## src/rtl/alu_pkg.sv

```systemverilog
// Shared definitions for the shared-ALU arbiter: EXE_CMD encodings,
// NZCV bit positions, command classification and the arbiter state type.
package alu_pkg;

  localparam logic [3:0] CMD_MOV = 4'b0001;
  localparam logic [3:0] CMD_MVN = 4'b1001;
  localparam logic [3:0] CMD_ADD = 4'b0010;
  localparam logic [3:0] CMD_ADC = 4'b0011;
  localparam logic [3:0] CMD_SUB = 4'b0100;
  localparam logic [3:0] CMD_SBC = 4'b0101;
  localparam logic [3:0] CMD_AND = 4'b0110;
  localparam logic [3:0] CMD_ORR = 4'b0111;
  localparam logic [3:0] CMD_EOR = 4'b1000;

  // Status register layout is {N,Z,C,V}
  localparam int SR_N = 3;
  localparam int SR_Z = 2;
  localparam int SR_C = 1;
  localparam int SR_V = 0;

  typedef enum logic {
    ARB_NORMAL = 1'b0,
    ARB_FAVOR1 = 1'b1
  } arb_state_t;

  // Arithmetic ops produce all four flags
  function automatic logic is_arith(input logic [3:0] cmd);
    return (cmd == CMD_ADD) || (cmd == CMD_ADC) ||
           (cmd == CMD_SUB) || (cmd == CMD_SBC);
  endfunction

  // Logic/move ops only produce meaningful N and Z
  function automatic logic is_logic(input logic [3:0] cmd);
    return (cmd == CMD_MOV) || (cmd == CMD_MVN) || (cmd == CMD_AND) ||
           (cmd == CMD_ORR) || (cmd == CMD_EOR);
  endfunction

  function automatic logic is_supported(input logic [3:0] cmd);
    return is_arith(cmd) || is_logic(cmd);
  endfunction

endpackage

```

## src/rtl/alu_arb_pick.sv

```systemverilog
// Winner selection between the EXE-stage port (0) and the auxiliary port (1),
// with a starvation counter that forces port 1 to win after STARVE_LIMIT
// consecutive lost arbitration cycles.
//
//   state      | meaning
//   -----------+-------------------------------------------------------
//   ARB_NORMAL | port 0 has priority; port 1 wins only when port 0 idle
//   ARB_FAVOR1 | port 1 starved; it wins whenever it is valid
module alu_arb_pick
  import alu_pkg::*;
#(
  parameter int STARVE_LIMIT = 4
) (
  input  logic clk,
  input  logic rst_n,
  input  logic i_can_accept,
  input  logic i_p0_valid,
  input  logic i_p1_valid,
  output logic o_win_valid,
  output logic o_win_sel
);

  localparam int CNT_W = $clog2(STARVE_LIMIT + 1);
  localparam logic [CNT_W-1:0] LIMIT    = CNT_W'(STARVE_LIMIT);
  localparam logic [CNT_W-1:0] LIMIT_M1 = CNT_W'(STARVE_LIMIT - 1);

  arb_state_t       r_state;
  logic [CNT_W-1:0] r_cnt;
  logic             w_sel;
  logic             w_p1_lost;
  logic             w_p1_hs;

  // Port 1 wins when it is alone or when it is being favoured
  always_comb begin
    w_sel     = i_p1_valid && (!i_p0_valid || (r_state == ARB_FAVOR1));
    w_p1_lost = i_can_accept && i_p1_valid && !w_sel;
    w_p1_hs   = i_can_accept && i_p1_valid && w_sel;
  end

  assign o_win_valid = i_p0_valid || i_p1_valid;
  assign o_win_sel   = w_sel;

  // Starvation counter and NORMAL/FAVOR1 state; both hold under backpressure
  always_ff @(posedge clk or negedge rst_n) begin
    if (!rst_n) begin
      r_state <= ARB_NORMAL;
      r_cnt   <= '0;
    end else if (w_p1_hs) begin
      r_state <= ARB_NORMAL;
      r_cnt   <= '0;
    end else if (w_p1_lost) begin
      if (r_cnt != LIMIT) r_cnt <= r_cnt + 1'b1;
      if (r_cnt >= LIMIT_M1) r_state <= ARB_FAVOR1;
    end
  end

endmodule

```

## src/rtl/alu_share_arb.sv

```systemverilog
// Shares one combinational ALU between two requesters: operand mux towards
// the ALU, a single-entry result register behind valid/ready, and the
// architectural NZCV status register that feeds the ALU carry-in.
module alu_share_arb
  import alu_pkg::*;
#(
  parameter int STARVE_LIMIT = 4,
  parameter int TAG_W        = 4
) (
  input  logic             clk,
  input  logic             rst_n,
  input  logic             p0_valid,
  output logic             p0_ready,
  input  logic [31:0]      p0_a,
  input  logic [31:0]      p0_b,
  input  logic [3:0]       p0_cmd,
  input  logic             p0_s,
  input  logic [TAG_W-1:0] p0_tag,
  input  logic             p1_valid,
  output logic             p1_ready,
  input  logic [31:0]      p1_a,
  input  logic [31:0]      p1_b,
  input  logic [3:0]       p1_cmd,
  input  logic             p1_s,
  input  logic [TAG_W-1:0] p1_tag,
  output logic [31:0]      alu_a,
  output logic [31:0]      alu_b,
  output logic [3:0]       alu_cmd,
  output logic             alu_cin,
  input  logic [31:0]      alu_w,
  input  logic [3:0]       alu_sr,
  output logic             res_valid,
  input  logic             res_ready,
  output logic [31:0]      res_w,
  output logic             res_src,
  output logic [TAG_W-1:0] res_tag,
  output logic [3:0]       sr
);

  logic             w_can_accept;
  logic             w_win_valid;
  logic             w_win_sel;
  logic             w_hs;
  logic [31:0]      w_a;
  logic [31:0]      w_b;
  logic [3:0]       w_cmd;
  logic             w_s;
  logic [TAG_W-1:0] w_tag;

  logic             r_res_valid;
  logic [31:0]      r_res_w;
  logic             r_res_src;
  logic [TAG_W-1:0] r_res_tag;
  logic [3:0]       r_sr;

  assign w_can_accept = !r_res_valid || res_ready;

  alu_arb_pick #(
    .STARVE_LIMIT (STARVE_LIMIT)
  ) u_pick (
    .clk          (clk),
    .rst_n        (rst_n),
    .i_can_accept (w_can_accept),
    .i_p0_valid   (p0_valid),
    .i_p1_valid   (p1_valid),
    .o_win_valid  (w_win_valid),
    .o_win_sel    (w_win_sel)
  );

  // Route the winning request to the ALU; an idle ALU sees all-zero inputs
  always_comb begin
    w_a   = '0;
    w_b   = '0;
    w_cmd = '0;
    w_s   = 1'b0;
    w_tag = '0;
    if (w_win_valid) begin
      if (w_win_sel) begin
        w_a   = p1_a;
        w_b   = p1_b;
        w_cmd = p1_cmd;
        w_s   = p1_s;
        w_tag = p1_tag;
      end else begin
        w_a   = p0_a;
        w_b   = p0_b;
        w_cmd = p0_cmd;
        w_s   = p0_s;
        w_tag = p0_tag;
      end
    end
  end

  // Readies are forced low while reset is asserted so nothing is consumed
  assign p0_ready = rst_n && w_can_accept && p0_valid && !w_win_sel;
  assign p1_ready = rst_n && w_can_accept && p1_valid && w_win_sel;
  assign w_hs     = p0_ready || p1_ready;

  assign alu_a   = w_a;
  assign alu_b   = w_b;
  assign alu_cmd = w_cmd;
  assign alu_cin = r_sr[SR_C];

  // Result register: a push overwrites any result popped in the same cycle
  always_ff @(posedge clk or negedge rst_n) begin
    if (!rst_n) begin
      r_res_valid <= 1'b0;
      r_res_w     <= '0;
      r_res_src   <= 1'b0;
      r_res_tag   <= '0;
    end else if (w_hs) begin
      r_res_valid <= 1'b1;
      r_res_w     <= is_supported(w_cmd) ? alu_w : '0;
      r_res_src   <= w_win_sel;
      r_res_tag   <= w_tag;
    end else if (r_res_valid && res_ready) begin
      r_res_valid <= 1'b0;
    end
  end

  // Status register: logic ops keep C and V, unsupported ops leave it alone
  always_ff @(posedge clk or negedge rst_n) begin
    if (!rst_n) begin
      r_sr <= '0;
    end else if (w_hs && w_s) begin
      if (is_arith(w_cmd)) begin
        r_sr <= alu_sr;
      end else if (is_logic(w_cmd)) begin
        r_sr <= {alu_sr[SR_N], alu_sr[SR_Z], r_sr[SR_C], r_sr[SR_V]};
      end
    end
  end

  assign res_valid = r_res_valid;
  assign res_w     = r_res_w;
  assign res_src   = r_res_src;
  assign res_tag   = r_res_tag;
  assign sr        = r_sr;

endmodule

```

## config.mk

```make
export PLATFORM = asap7
export DESIGN_NAME = alu_share_arb
export DESIGN_NICKNAME = d
export VERILOG_FILES = /design/src/rtl/alu_pkg.sv /design/src/rtl/alu_arb_pick.sv /design/src/rtl/alu_share_arb.sv
export SDC_FILE = /design/constraint.sdc
export NUM_CORES = 1
export LEC_CHECK = 0
export ABC_AREA = 1
export BUFFER_PORTS_ARGS = -buffer_cell BUFx2_ASAP7_75t_R
export CELL_PAD_IN_SITES_DETAIL_PLACEMENT = 1
export CELL_PAD_IN_SITES_GLOBAL_PLACEMENT = 2
export CORE_MARGIN = 1.5
export CORE_UTILIZATION = 25
export CORNER = TC
export DETAILED_ROUTE_END_ITERATION = 6
export PLACE_DENSITY = 0.91
export SLEW_MARGIN = 10
export SYNTH_ARGS = -nofsm -noshare
export SYNTH_HDL_FRONTEND = slang
export SYNTH_SLANG_ARGS = --single-unit
```

## constraint.sdc

```tcl
# times in ps, capacitances in fF
create_clock -name clk -period 420 [get_ports clk]
set_input_delay 21 -clock clk [delete_from_list [all_inputs] [get_ports clk]]
set_output_delay 21 -clock clk [all_outputs]
set_load 3 [all_outputs]
```

==> flow_metrics.env, run 1 <==
export IMPL_crit_type="flip-flop to primary output"
export IMPL_synth_comb_area_leader="compound AO/OA/AOI/OAI gates"
export IMPL_io_buffers=299
export IMPL_ant_nets=0
export IMPL_m3_usage_pct=15.5
export IMPL_grtUsageTotal_pct=8.69
export IMPL_switching_power_mw=0.229
export IMPL_yosysTopAreaCell="DFFASRHQNx1"
export IMPL_required_ps=399
export IMPL_p_seq_share_pct=31.4
export IMPL_clockRootBuffer="BUFx4"
export IMPL_gr_usage_m4_pct=6.61
export IMPL_synth_ff_type="DFFASRHQNx1"
export IMPL_place_congestion=0.556
export IMPL_grt_pass1_vias=5577
export IMPL_period_share_pct=92.6
export IMPL_maxSlewHeadroom_pct=45.8
export IMPL_clkSinkCount=46
export IMPL_drt_total_wl_um=2200
export IMPL_power_density_nw_per_um2=6580
export IMPL_hold_viol_final=4
export IMPL_setup_viol=0
export IMPL_viasPerCell=6.32
export IMPL_die_x_um=17.1
export IMPL_wl_per_cell_um=2.45
export IMPL_synth_area_um2=49.8
export IMPL_post_dp_hpwl_um=1730
export IMPL_place_inst=825
export IMPL_drive_above_1_share_pct=49.5
export IMPL_synth_area_leaders="DFFASRHQNx1, AO21x1, AND3x1"
export IMPL_synthAdderAreaFrac_pct=0
export IMPL_ios=300
export IMPL_vias=5686
export IMPL_hold_class="input port to async pin"
export IMPL_worst_pin_slew_ps=173
export IMPL_switching_share_pct=43.3
export IMPL_rsz0062_at_grt="false"
export IMPL_synth_xor_area_share_pct=0
export IMPL_cp_slowest_cell="DFFASRHQNx1"
export IMPL_finalSetupTns_ps=0
export IMPL_maxCapViolCount=0
export IMPL_synth_seq_cells=46
export IMPL_start_kind="flip-flop"
export IMPL_max_freq_ghz=2.57
export IMPL_die_h_um=17.1
export IMPL_outcome="complete, but fails checks"
export IMPL_synth_cells=407
export IMPL_use_m2_pct=17.2
export IMPL_die_area_um2=293
export IMPL_synthSimpleGateAreaFrac_pct=25.2
export IMPL_area_growth_pct=61.1
export IMPL_grt_overflow_total=0
export IMPL_violations="hold timing"
export IMPL_vdd_drop_max_uv=1650
export IMPL_synth_top_area_share_pct=35.0
export IMPL_cts_setup_buffers=0
export IMPL_internal_power_mw=0.300
export IMPL_clock_skew_ps=2.69
export IMPL_crit_fanout=45
export IMPL_p_leak_nw=58.2
export IMPL_grt_max_degree=75
export IMPL_clk_pin_slew_worst_paths_ps=25
export IMPL_finalMaxSlewViolations=0
export IMPL_crit_chain="AND2x4 -> NOR2x2 -> INVx2 -> BUFx6f -> AND3x1 -> AO21x1 -> BUFx2"
export IMPL_nets=985
export IMPL_synth_avg_cell_area_um2=0.122
export IMPL_end_kind="primary output"
export IMPL_async_flop_share_pct=100
export IMPL_critPathTopFamily="buffers and inverters"
export IMPL_synth_compound_area_share_pct=29.2
export IMPL_num_rows=51
export IMPL_dr_pass1_iters=4
export IMPL_cts_htree_levels=2
export IMPL_core_area_um2=194
export IMPL_ys_types=24
export IMPL_antenna_diode_count=0
export IMPL_critical_path_max_stage_delay_ps=90
export IMPL_finalHoldWorstSlack_ps=-1.12
export IMPL_critical_path_buf_inv_count=3
export IMPL_worst_ep_arrival_time_ps=368
export IMPL_clk_latency_ps=57
export IMPL_start_util_pct=25.7
export IMPL_ctsLongestPathBuffers=2
export IMPL_min_period_ps=389
export IMPL_grt_first_pass_wirelength_um=3270
export IMPL_layoutNonFillerInstCount=900
export IMPL_combinationalPowerShare_pct=54.9
export IMPL_drc_errors=0
export IMPL_pwr_share_clk_pct=13.7
export IMPL_yosys_warnings=1
export IMPL_cts_tree="built"
export IMPL_seq_area_frac_synth_pct=35.0
export IMPL_drtIter0Drc=64
export IMPL_top_usage_layer="M2"
export IMPL_cts_made_buffers=5
-- cell usage after synthesis, types with 2 or more instances --
| master | number |
|---|---|
| AND2x2 | 8 |
| AND3x1 | 64 |
| AO21x1 | 71 |
| AO32x1 | 6 |
| AOI211x1 | 2 |
| AOI21x1 | 5 |
| BUFx2 | 29 |
| BUFx6f | 3 |
| DFFASRHQNx1 | 46 |
| INVx1 | 56 |
| NAND2x1 | 41 |
| NAND2x2 | 3 |
| NAND3x1 | 5 |
| NOR2x1 | 12 |
| OAI21x1 | 15 |
| OAI22x1 | 33 |
-- area by class of cell --
type	instances	area (um^2)
multi-input combinational	269	27.1
inverter	57	2.52
tap	102	2.97
fill	1387	114
sequential	46	17.4
timing repair buffer	373	27.5
clock buffer	6	0.685
tie	46	2.01
clock inverter	1	0.0729
-- cell families after synthesis --
logic type	after synthesis
DFF	46
other	1
buffers and inverters	91
AOI/OAI and AO/OA	133
and+or+nand+nor	136
-- per-stage QoR --
step | setup WS [ps] | util [%] | instance area (um^2) | hold WS (ps) | power [mW]
3_3_place_gp | 85.3 | 38.4 | 74.6 | 47.1 | 0.445
3_5_place_dp | 78.8 | 38.4 | 74.6 | 46.7 | 0.448
2_1_floorplan | 119 | - | 51.8 | -0.163 | 0.346
6_report | 31.2 | 41.4 | 80.3 | -1.12 | 0.529
5_1_grt | 15.6 | 41.4 | 80.3 | 0.519 | 0.548
4_1_cts | 31.4 | 41.2 | 79.9 | 0.126 | 0.528
-- worst paths after layout --
| path | start | slack [ps] | cells past startpoint | end |
|---|---|---|---|---|
| min reg2reg | sr[0] | 57 | 1 | sr[0] |
| max in group asynchronous | rst_n | 383 | 2 | sr[0] |
| max | u_pick.r_state | 31 | 7 | alu_b[15] |
| max reg2reg | u_pick.r_state | 78 | 8 | res_w[26] |
| min | rst_n | -1 | 2 | u_pick.r_cnt[2] |
| min in group clk | alu_w[29] | 2 | 4 | res_w[29] |
-- worst register-to-register path: stages (launching register included) --
cell and delay [ps]:
DFFASRHQNx1 90, NAND2x2 58, NAND3x1 25, NAND2x2 28, INVx1 15, NAND2x1 14
OAI21x1 12, BUFx6f 32, OAI22x1 49
-- layer usage --
layer	part of all wire [%]	routed length [um]
M2	33	716
M3	41	903
M4	19	414
M5	7.5	166
M6	0	0
M7	0	0
-- power by group through the flow --
stage	clock network (mW)	registers, mW	logic, mW
6_report	0.0723	0.166	0.290
5_1_grt	0.0761	0.168	0.304
4_1_cts	0.0726	0.166	0.289
3_5_place_dp	0	0.168	0.279
3_3_place_gp	0	0.168	0.277
2_1_floorplan	0	0.165	0.181
-- flip-flops by register name, indices dropped and copies added (netlist names) --
name	flops
u_pick.r_state	1
res_valid	1
u_pick.r_cnt	3
res_tag	4
res_w	32
res_src	1
sr	4
-- repair_timing --
action                                  4_1_cts  5_1_grt
endpoints found under the setup margin        0        0
resized for setup                             0        0
hold buffers                                 62        6
hold endpoints to repair                     41        6
-- placed cells by master, fill, tap and decap left out --
master,Yosys,routed
AND2x2,8,8
AND2x4,1,1
AND3x1,64,64
AO21x1,71,71
AO22x1,1,1
AO32x1,6,6
AOI211x1,2,2
AOI21x1,5,5
BUFx2,29,367
BUFx3,1,2
BUFx4,0,5
BUFx6f,3,4
BUFx8,0,1
DFFASRHQNx1,46,46
INVx1,56,55
INVx2,1,2
INVx3,0,1
NAND2x1,41,41
NAND2x2,3,3
NAND3x1,5,5
NOR2x1,12,12
NOR2x2,1,1
OAI21x1,15,15
OAI22x1,33,33
OR4x1,1,1
TIEHIx1,1,46
(Power assumes the default switching activity.)
==> run 2, diff against run 1 <==
--- a/config.mk
+++ b/config.mk
@@ -6,14 +6,16 @@
 export NUM_CORES = 1
 export LEC_CHECK = 0
 export ABC_AREA = 1
+export ABC_CLOCK_PERIOD_IN_PS = 420
 export BUFFER_PORTS_ARGS = -buffer_cell BUFx2_ASAP7_75t_R
 export CELL_PAD_IN_SITES_DETAIL_PLACEMENT = 1
 export CELL_PAD_IN_SITES_GLOBAL_PLACEMENT = 2
-export CORE_MARGIN = 1.5
+export CORE_MARGIN = 1
 export CORE_UTILIZATION = 25
 export CORNER = TC
 export DETAILED_ROUTE_END_ITERATION = 6
 export PLACE_DENSITY = 0.91
+export RECOVER_POWER = 50
 export SLEW_MARGIN = 10
 export SYNTH_ARGS = -nofsm -noshare
 export SYNTH_HDL_FRONTEND = slang
==> run 2 against run 1 <==
  * Combinational power hardly changed
  * The flow now finishes without violations
  * Largest power group unchanged
  * Largest cell class unchanged
  * Clock skew is 0.20 ps higher
  * Count of clock-buffer cells in the layout stayed put
==> flow_metrics.env, run 2 (synthesis gave the netlist of run 1 again) <==
export IMPL_grtUsageTotal_pct=8.87
export IMPL_whs_path_depth=3
export IMPL_min_to="res_tag[3]"
export IMPL_place_inst=828
export IMPL_finalSetupTns_ps=0
export IMPL_worst_pin_slew_ps=207
export IMPL_grt_max_degree=75
export IMPL_cts_htree_levels=2
export IMPL_r2r_end="res_w[23]"
export IMPL_worst_ep_arrival_time_ps=361
export IMPL_num_rows=52
export IMPL_maxCapViolCount=0
export IMPL_placed_cell_area_um2=74.7
export IMPL_nets=1001
export IMPL_start_util_pct=25.2
export IMPL_p_leak_nw=59.3
export IMPL_grt_overflow_total=0
export IMPL_die_h_um=16.1
export IMPL_cts_resized=0
export IMPL_hp_start="p1_tag[3]"
export IMPL_area_growth_pct=63.7
export IMPL_crit_type="flip-flop to primary output"
export IMPL_drt_total_wl_um=2010
export IMPL_end_kind="primary output"
export IMPL_most_common_layout_cells="BUFx2, AO21x1, AND3x1"
export IMPL_grt_first_pass_wirelength_um=2980
export IMPL_setup_viol=0
export IMPL_cts_made_buffers=5
export IMPL_ant_nets=0
export IMPL_drtIter0Drc=142
export IMPL_reg2reg_slack_ps=57
export IMPL_largest_reg_flops=32
export IMPL_cts_tree="built"
export IMPL_rsz0062_at_grt="false"
export IMPL_dr_pass1_iters=4
export IMPL_clk_latency_ps=58
export IMPL_clk_pin_slew_worst_paths_ps=28
export IMPL_clock_skew_ps=2.90
export IMPL_drc_errors=0
export IMPL_place_congestion=0.579
export IMPL_outcome="completed"
export IMPL_max_freq_ghz=2.62
export IMPL_clockRootBuffer="BUFx4"
export IMPL_core_area_um2=198
export IMPL_layout_commonest_cell="BUFx2"
export IMPL_die_x_um=16.1
export IMPL_gr_usage_m4_pct=5.16
export IMPL_layoutNonFillerInstCount=919
export IMPL_use_m2_pct=18.9
export IMPL_antenna_diode_count=0
export IMPL_hold_viol_final=0
export IMPL_vias=5612
export IMPL_m3_usage_pct=16.4
export IMPL_crit_fanout=61
export IMPL_vdd_drop_max_uv=1690
export IMPL_wl_per_cell_um=2.18
export IMPL_post_dp_hpwl_um=1490
export IMPL_io_buffers=299
export IMPL_die_area_um2=260
export IMPL_start_kind="flip-flop"
export IMPL_finalHoldWorstSlack_ps=2.47
export IMPL_viasPerCell=6.11
export IMPL_period_share_pct=90.9
export IMPL_ios=300
export IMPL_ctsLongestPathBuffers=2
export IMPL_n_fill_cell=1445
export IMPL_grt_pass1_vias=5528
export IMPL_clkSinkCount=46
export IMPL_maxSlewHeadroom_pct=35.4
export IMPL_reg2regPathDepth=8
export IMPL_hold_class="input port to flip-flop"
export IMPL_finalMaxSlewViolations=0
export IMPL_power_density_nw_per_um2=6590
export IMPL_final_area_um2=81.6
export IMPL_top_usage_layer="M2"
export IMPL_r2r_start="u_pick.r_state"
export IMPL_min_period_ps=382
export IMPL_required_ps=399
export IMPL_drive_above_1_share_pct=50.3
run 2: final cells by class:
type                            count  area, um^2  area share, %
Tap cell                          104        3.03           3.72
Sequential cell                    46        17.4           21.4
Tie cell                           46        2.01           2.47
Inverter                           57        2.52           3.09
Clock buffer                        6       0.714          0.875
Timing Repair Buffer              388        28.6           35.0
Multi-Input combinational cell    270        27.1           33.2
Clock inverter                      2       0.190          0.232
run 2: power by group:
group | switching (mW) | internal [mW]
logic | 0.163 | 0.129
registers | 0.0225 | 0.142
clock network | 0.0467 | 0.0344
total | 0.232 | 0.306
run 2: how the worst max path moves through the flow:
| stage | from | slack [ps] | depth (start not counted) | to |
|---|---|---|---|---|
| 6_report | u_pick.r_state | 38 | 7 | alu_a[0] |
| 5_1_grt | u_pick.r_state | 22 | 7 | alu_a[0] |
| 4_1_cts | u_pick.r_state | 13 | 7 | alu_b[3] |
| 3_5_place_dp | u_pick.r_state | 81 | 7 | alu_b[3] |
| 3_3_place_gp | u_pick.r_state | 84 | 7 | alu_a[0] |
| 2_1_floorplan | u_pick.r_state | 119 | 8 | res_w[10] |
run 2: what timing repair did:
action                                  in CTS  in global routing
setup buffers                                0                  2
hold buffers                                77                  3
hold endpoints to repair                    41                  3
endpoints found under the setup margin       0                 26
run 2: stage by stage:
| stage | worst slack (ps) | util, % | total power [mW] |
|---|---|---|---|
| 2_1_floorplan | 119 | - | 0.346 |
| 3_5_place_dp | 81.2 | 37.7 | 0.445 |
| 4_1_cts | 12.9 | 41.0 | 0.537 |
| 6_report | 38.3 | 41.2 | 0.538 |
| 3_3_place_gp | 83.7 | 37.7 | 0.444 |
| 5_1_grt | 21.5 | 41.2 | 0.558 |
run 2: per-layer routing:
metal,vias to the layer above,wire length (um),share of wire (%)
M4,126,312,16
M7,-,0,0
M3,444,863,43
M1,2149,-,-
M6,0,0,0
M2,2893,704,35
M5,0,127,6.3
run 2: worst max-delay path, stage by stage, from the launching register on:
cell and delay (ps):
DFFASRHQNx1 78, AND2x4 32, NOR2x2 27, INVx2 23, BUFx6f 39, AND3x1 39, AO21x1 18, BUFx2 25
==> run 3, diff against run 2 <==
--- a/config.mk
+++ b/config.mk
@@ -6,15 +6,15 @@
 export NUM_CORES = 1
 export LEC_CHECK = 0
 export ABC_AREA = 1
-export ABC_CLOCK_PERIOD_IN_PS = 420
+export ABC_CLOCK_PERIOD_IN_PS = 410
 export BUFFER_PORTS_ARGS = -buffer_cell BUFx2_ASAP7_75t_R
 export CELL_PAD_IN_SITES_DETAIL_PLACEMENT = 1
 export CELL_PAD_IN_SITES_GLOBAL_PLACEMENT = 2
 export CORE_MARGIN = 1
-export CORE_UTILIZATION = 25
+export CORE_UTILIZATION = 23
 export CORNER = TC
 export DETAILED_ROUTE_END_ITERATION = 6
-export PLACE_DENSITY = 0.91
+export PLACE_DENSITY = 0.85
 export RECOVER_POWER = 50
 export SLEW_MARGIN = 10
 export SYNTH_ARGS = -nofsm -noshare
==> constraint.sdc (replaced) <==
# times in ps, capacitances in fF
create_clock -name clk -period 410 [get_ports clk]
set_input_delay 20.5 -clock clk [delete_from_list [all_inputs] [get_ports clk]]
set_output_delay 20.5 -clock clk [all_outputs]
set_load 3 [all_outputs]
==> run 3 against run 2 <==
  * The flow now finishes with violations (slew limit)
  * Sequential cell count did not move
  * Final area grew 0.29%
  * Global-route usage down 0.64 points
  * Clock skew grew 0.058 ps
  * Worst setup slack got worse by 17 ps
  * Via count is 0.93% higher
  * Utilization decreased by 3.0 points
  * Critical path type is now flip-flop to flip-flop
  * Highest routed layer unchanged
==> flow_metrics.env, run 3 (synthesis gave the netlist of run 1 again) <==
export IMPL_outcome="complete, but fails checks"
export IMPL_violations="slew limit"
export IMPL_maxCapViolCount=0
export IMPL_die_h_um=16.7
export IMPL_finalMaxSlewViolations=33
export IMPL_internal_power_mw=0.321
export IMPL_layout_commonest_cell="BUFx2"
export IMPL_die_area_um2=280
export IMPL_largest_reg_flops=32
export IMPL_hold_class="input port to flip-flop"
export IMPL_cts_made_buffers=5
export IMPL_crit_type="flip-flop to flip-flop"
export IMPL_clkSinkCount=46
export IMPL_multi_input_area_um2=27.0
export IMPL_final_area_um2=81.8
export IMPL_crit_fanout=19
export IMPL_nets=1001
export IMPL_wl_per_cell_um=2.14
export IMPL_place_inst=833
export IMPL_clk_pin_slew_worst_paths_ps=27
export IMPL_ios=300
export IMPL_area_growth_pct=64.2
export IMPL_cts_tree="built"
export IMPL_max_freq_ghz=2.57
export IMPL_switching_power_mw=0.235
export IMPL_clk_latency_ps=58
export IMPL_p_seq_share_pct=30.3
export IMPL_cpMostUsedCell="NAND2x1"
export IMPL_combinationalPowerShare_pct=54.2
export IMPL_min_period_ps=388
export IMPL_end_kind="flip-flop"
export IMPL_die_x_um=16.7
export IMPL_critPathTopFamily="simple AND/OR/NAND/NOR gates"
export IMPL_worst_ep_arrival_time_ps=424
export IMPL_critical_path_max_stage_delay_ps=74
export IMPL_io_buffers=299
export IMPL_start_util_pct=23.3
export IMPL_grt_overflow_total=0
export IMPL_grtUsageTotal_pct=8.24
export IMPL_p_leak_nw=59.6
export IMPL_maxSlewHeadroom_pct=-7.46
export IMPL_finalHoldWorstSlack_ps=4.01
export IMPL_power_density_nw_per_um2=6800
export IMPL_ant_nets=0
export IMPL_drc_errors=0
export IMPL_final_util_pct=38.2
export IMPL_seqCellArea_um2=17.4
export IMPL_ctsLongestPathBuffers=2
export IMPL_worst_pin_slew_ps=344
export IMPL_clock_skew_ps=2.95
export IMPL_most_common_layout_cells="BUFx2, AO21x1, AND3x1"
export IMPL_required_ps=445
export IMPL_finalSetupTns_ps=0
export IMPL_vdd_drop_max_uv=2170
export IMPL_drtIter0Drc=104
export IMPL_period_share_pct=94.7
export IMPL_cp_slowest_cell="DFFASRHQNx1"
export IMPL_grt_max_degree=75
export IMPL_hold_viol_final=0
export IMPL_core_area_um2=214
export IMPL_cts_htree_levels=2
export IMPL_layoutNonFillerInstCount=923
export IMPL_rsz0062_at_grt="false"
export IMPL_crit_chain="BUFx2 -> NAND2x1 -> NAND3x1 -> NAND2x2 -> INVx1 -> NAND2x1 -> OAI21x1 -> BUFx6f -> OAI22x1"
export IMPL_critical_path_buf_inv_count=3
export IMPL_grt_first_pass_wirelength_um=2960
export IMPL_placed_cell_area_um2=75.0
export IMPL_drt_total_wl_um=1970
export IMPL_drive_above_1_share_pct=50.4
export IMPL_num_rows=54
export IMPL_vias=5664
export IMPL_dr_pass1_iters=4
export IMPL_antenna_diode_count=0
export IMPL_pwr_share_clk_pct=15.4
export IMPL_place_congestion=0.564
export IMPL_grt_pass1_vias=5414
export IMPL_setup_viol=0
export IMPL_viasPerCell=6.14
export IMPL_cts_resized=0
export IMPL_n_fill_cell=1501
export IMPL_start_kind="flip-flop"
export IMPL_clockRootBuffer="BUFx4"
export IMPL_post_dp_hpwl_um=1550
export IMPL_switching_share_pct=42.3
run 3: worst reg2reg max path: stages (launching register included):
cell and delay (ps):
DFFASRHQNx1 74, BUFx2 30, NAND2x1 63, NAND3x1 28
NAND2x2 31, INVx1 15, NAND2x1 14, OAI21x1 37
BUFx6f 51, OAI22x1 22
run 3: stage by stage:
| stage | setup slack (ps) | total power, mW |
|---|---|---|
| 2_1_floorplan | 109 | 0.354 |
| 3_3_place_gp | 65.0 | 0.458 |
| 3_5_place_dp | 60.4 | 0.459 |
| 4_1_cts | 3.35 | 0.556 |
| 5_1_grt | 6.15 | 0.578 |
| 6_report | 21.6 | 0.556 |
run 3: layout make-up:
class | instances | area share (%)
timing repair buffer | 389 | 35.1
multi-input combinational | 269 | 33.0
sequential | 46 | 21.3
tap | 108 | 3.85
inverter | 57 | 3.08
tie | 46 | 2.46
clock buffer | 7 | 1.05
clock inverter | 1 | 0.125
run 3: power groups by stage:
| stage | combinational [mW] | sequential [mW] | clock (mW) |
|---|---|---|---|
| 2_1_floorplan | 0.185 | 0.169 | 0 |
| 3_3_place_gp | 0.286 | 0.172 | 0 |
| 3_5_place_dp | 0.287 | 0.172 | 0 |
| 4_1_cts | 0.299 | 0.169 | 0.0874 |
| 5_1_grt | 0.316 | 0.171 | 0.0915 |
| 6_report | 0.302 | 0.169 | 0.0859 |
run 3: final timing paths:
check                          startpoint          to  slack (ps)  depth (start not counted)
max in group asynchronous           rst_n    res_w[2]         332                          3
min in group asynchronous           rst_n   res_valid          35                          3
max reg2reg                u_pick.r_state   res_w[22]          22                          9
max                        u_pick.r_state   res_w[22]          22                          9
min                             p1_tag[2]  res_tag[2]           4                          3
min reg2reg                     res_w[10]   res_w[10]          57                          1
run 3: repair_timing:
item / CTS / global route
hold buffers: 77 / 2
hold endpoints to repair: 41 / 3
setup endpoints to repair: 0 / 44
setup buffers: 0 / 3
run 3: routing by layer:
layer | GRT usage [%] | up-vias | routed length, um
M7 | 0 | - | 0
M2 | 17.5 | 2936 | 699
M6 | 0 | 0 | 0
M5 | 2.91 | 0 | 125
M1 | - | 2148 | -
M4 | 5.03 | 126 | 313
M3 | 15.2 | 454 | 834
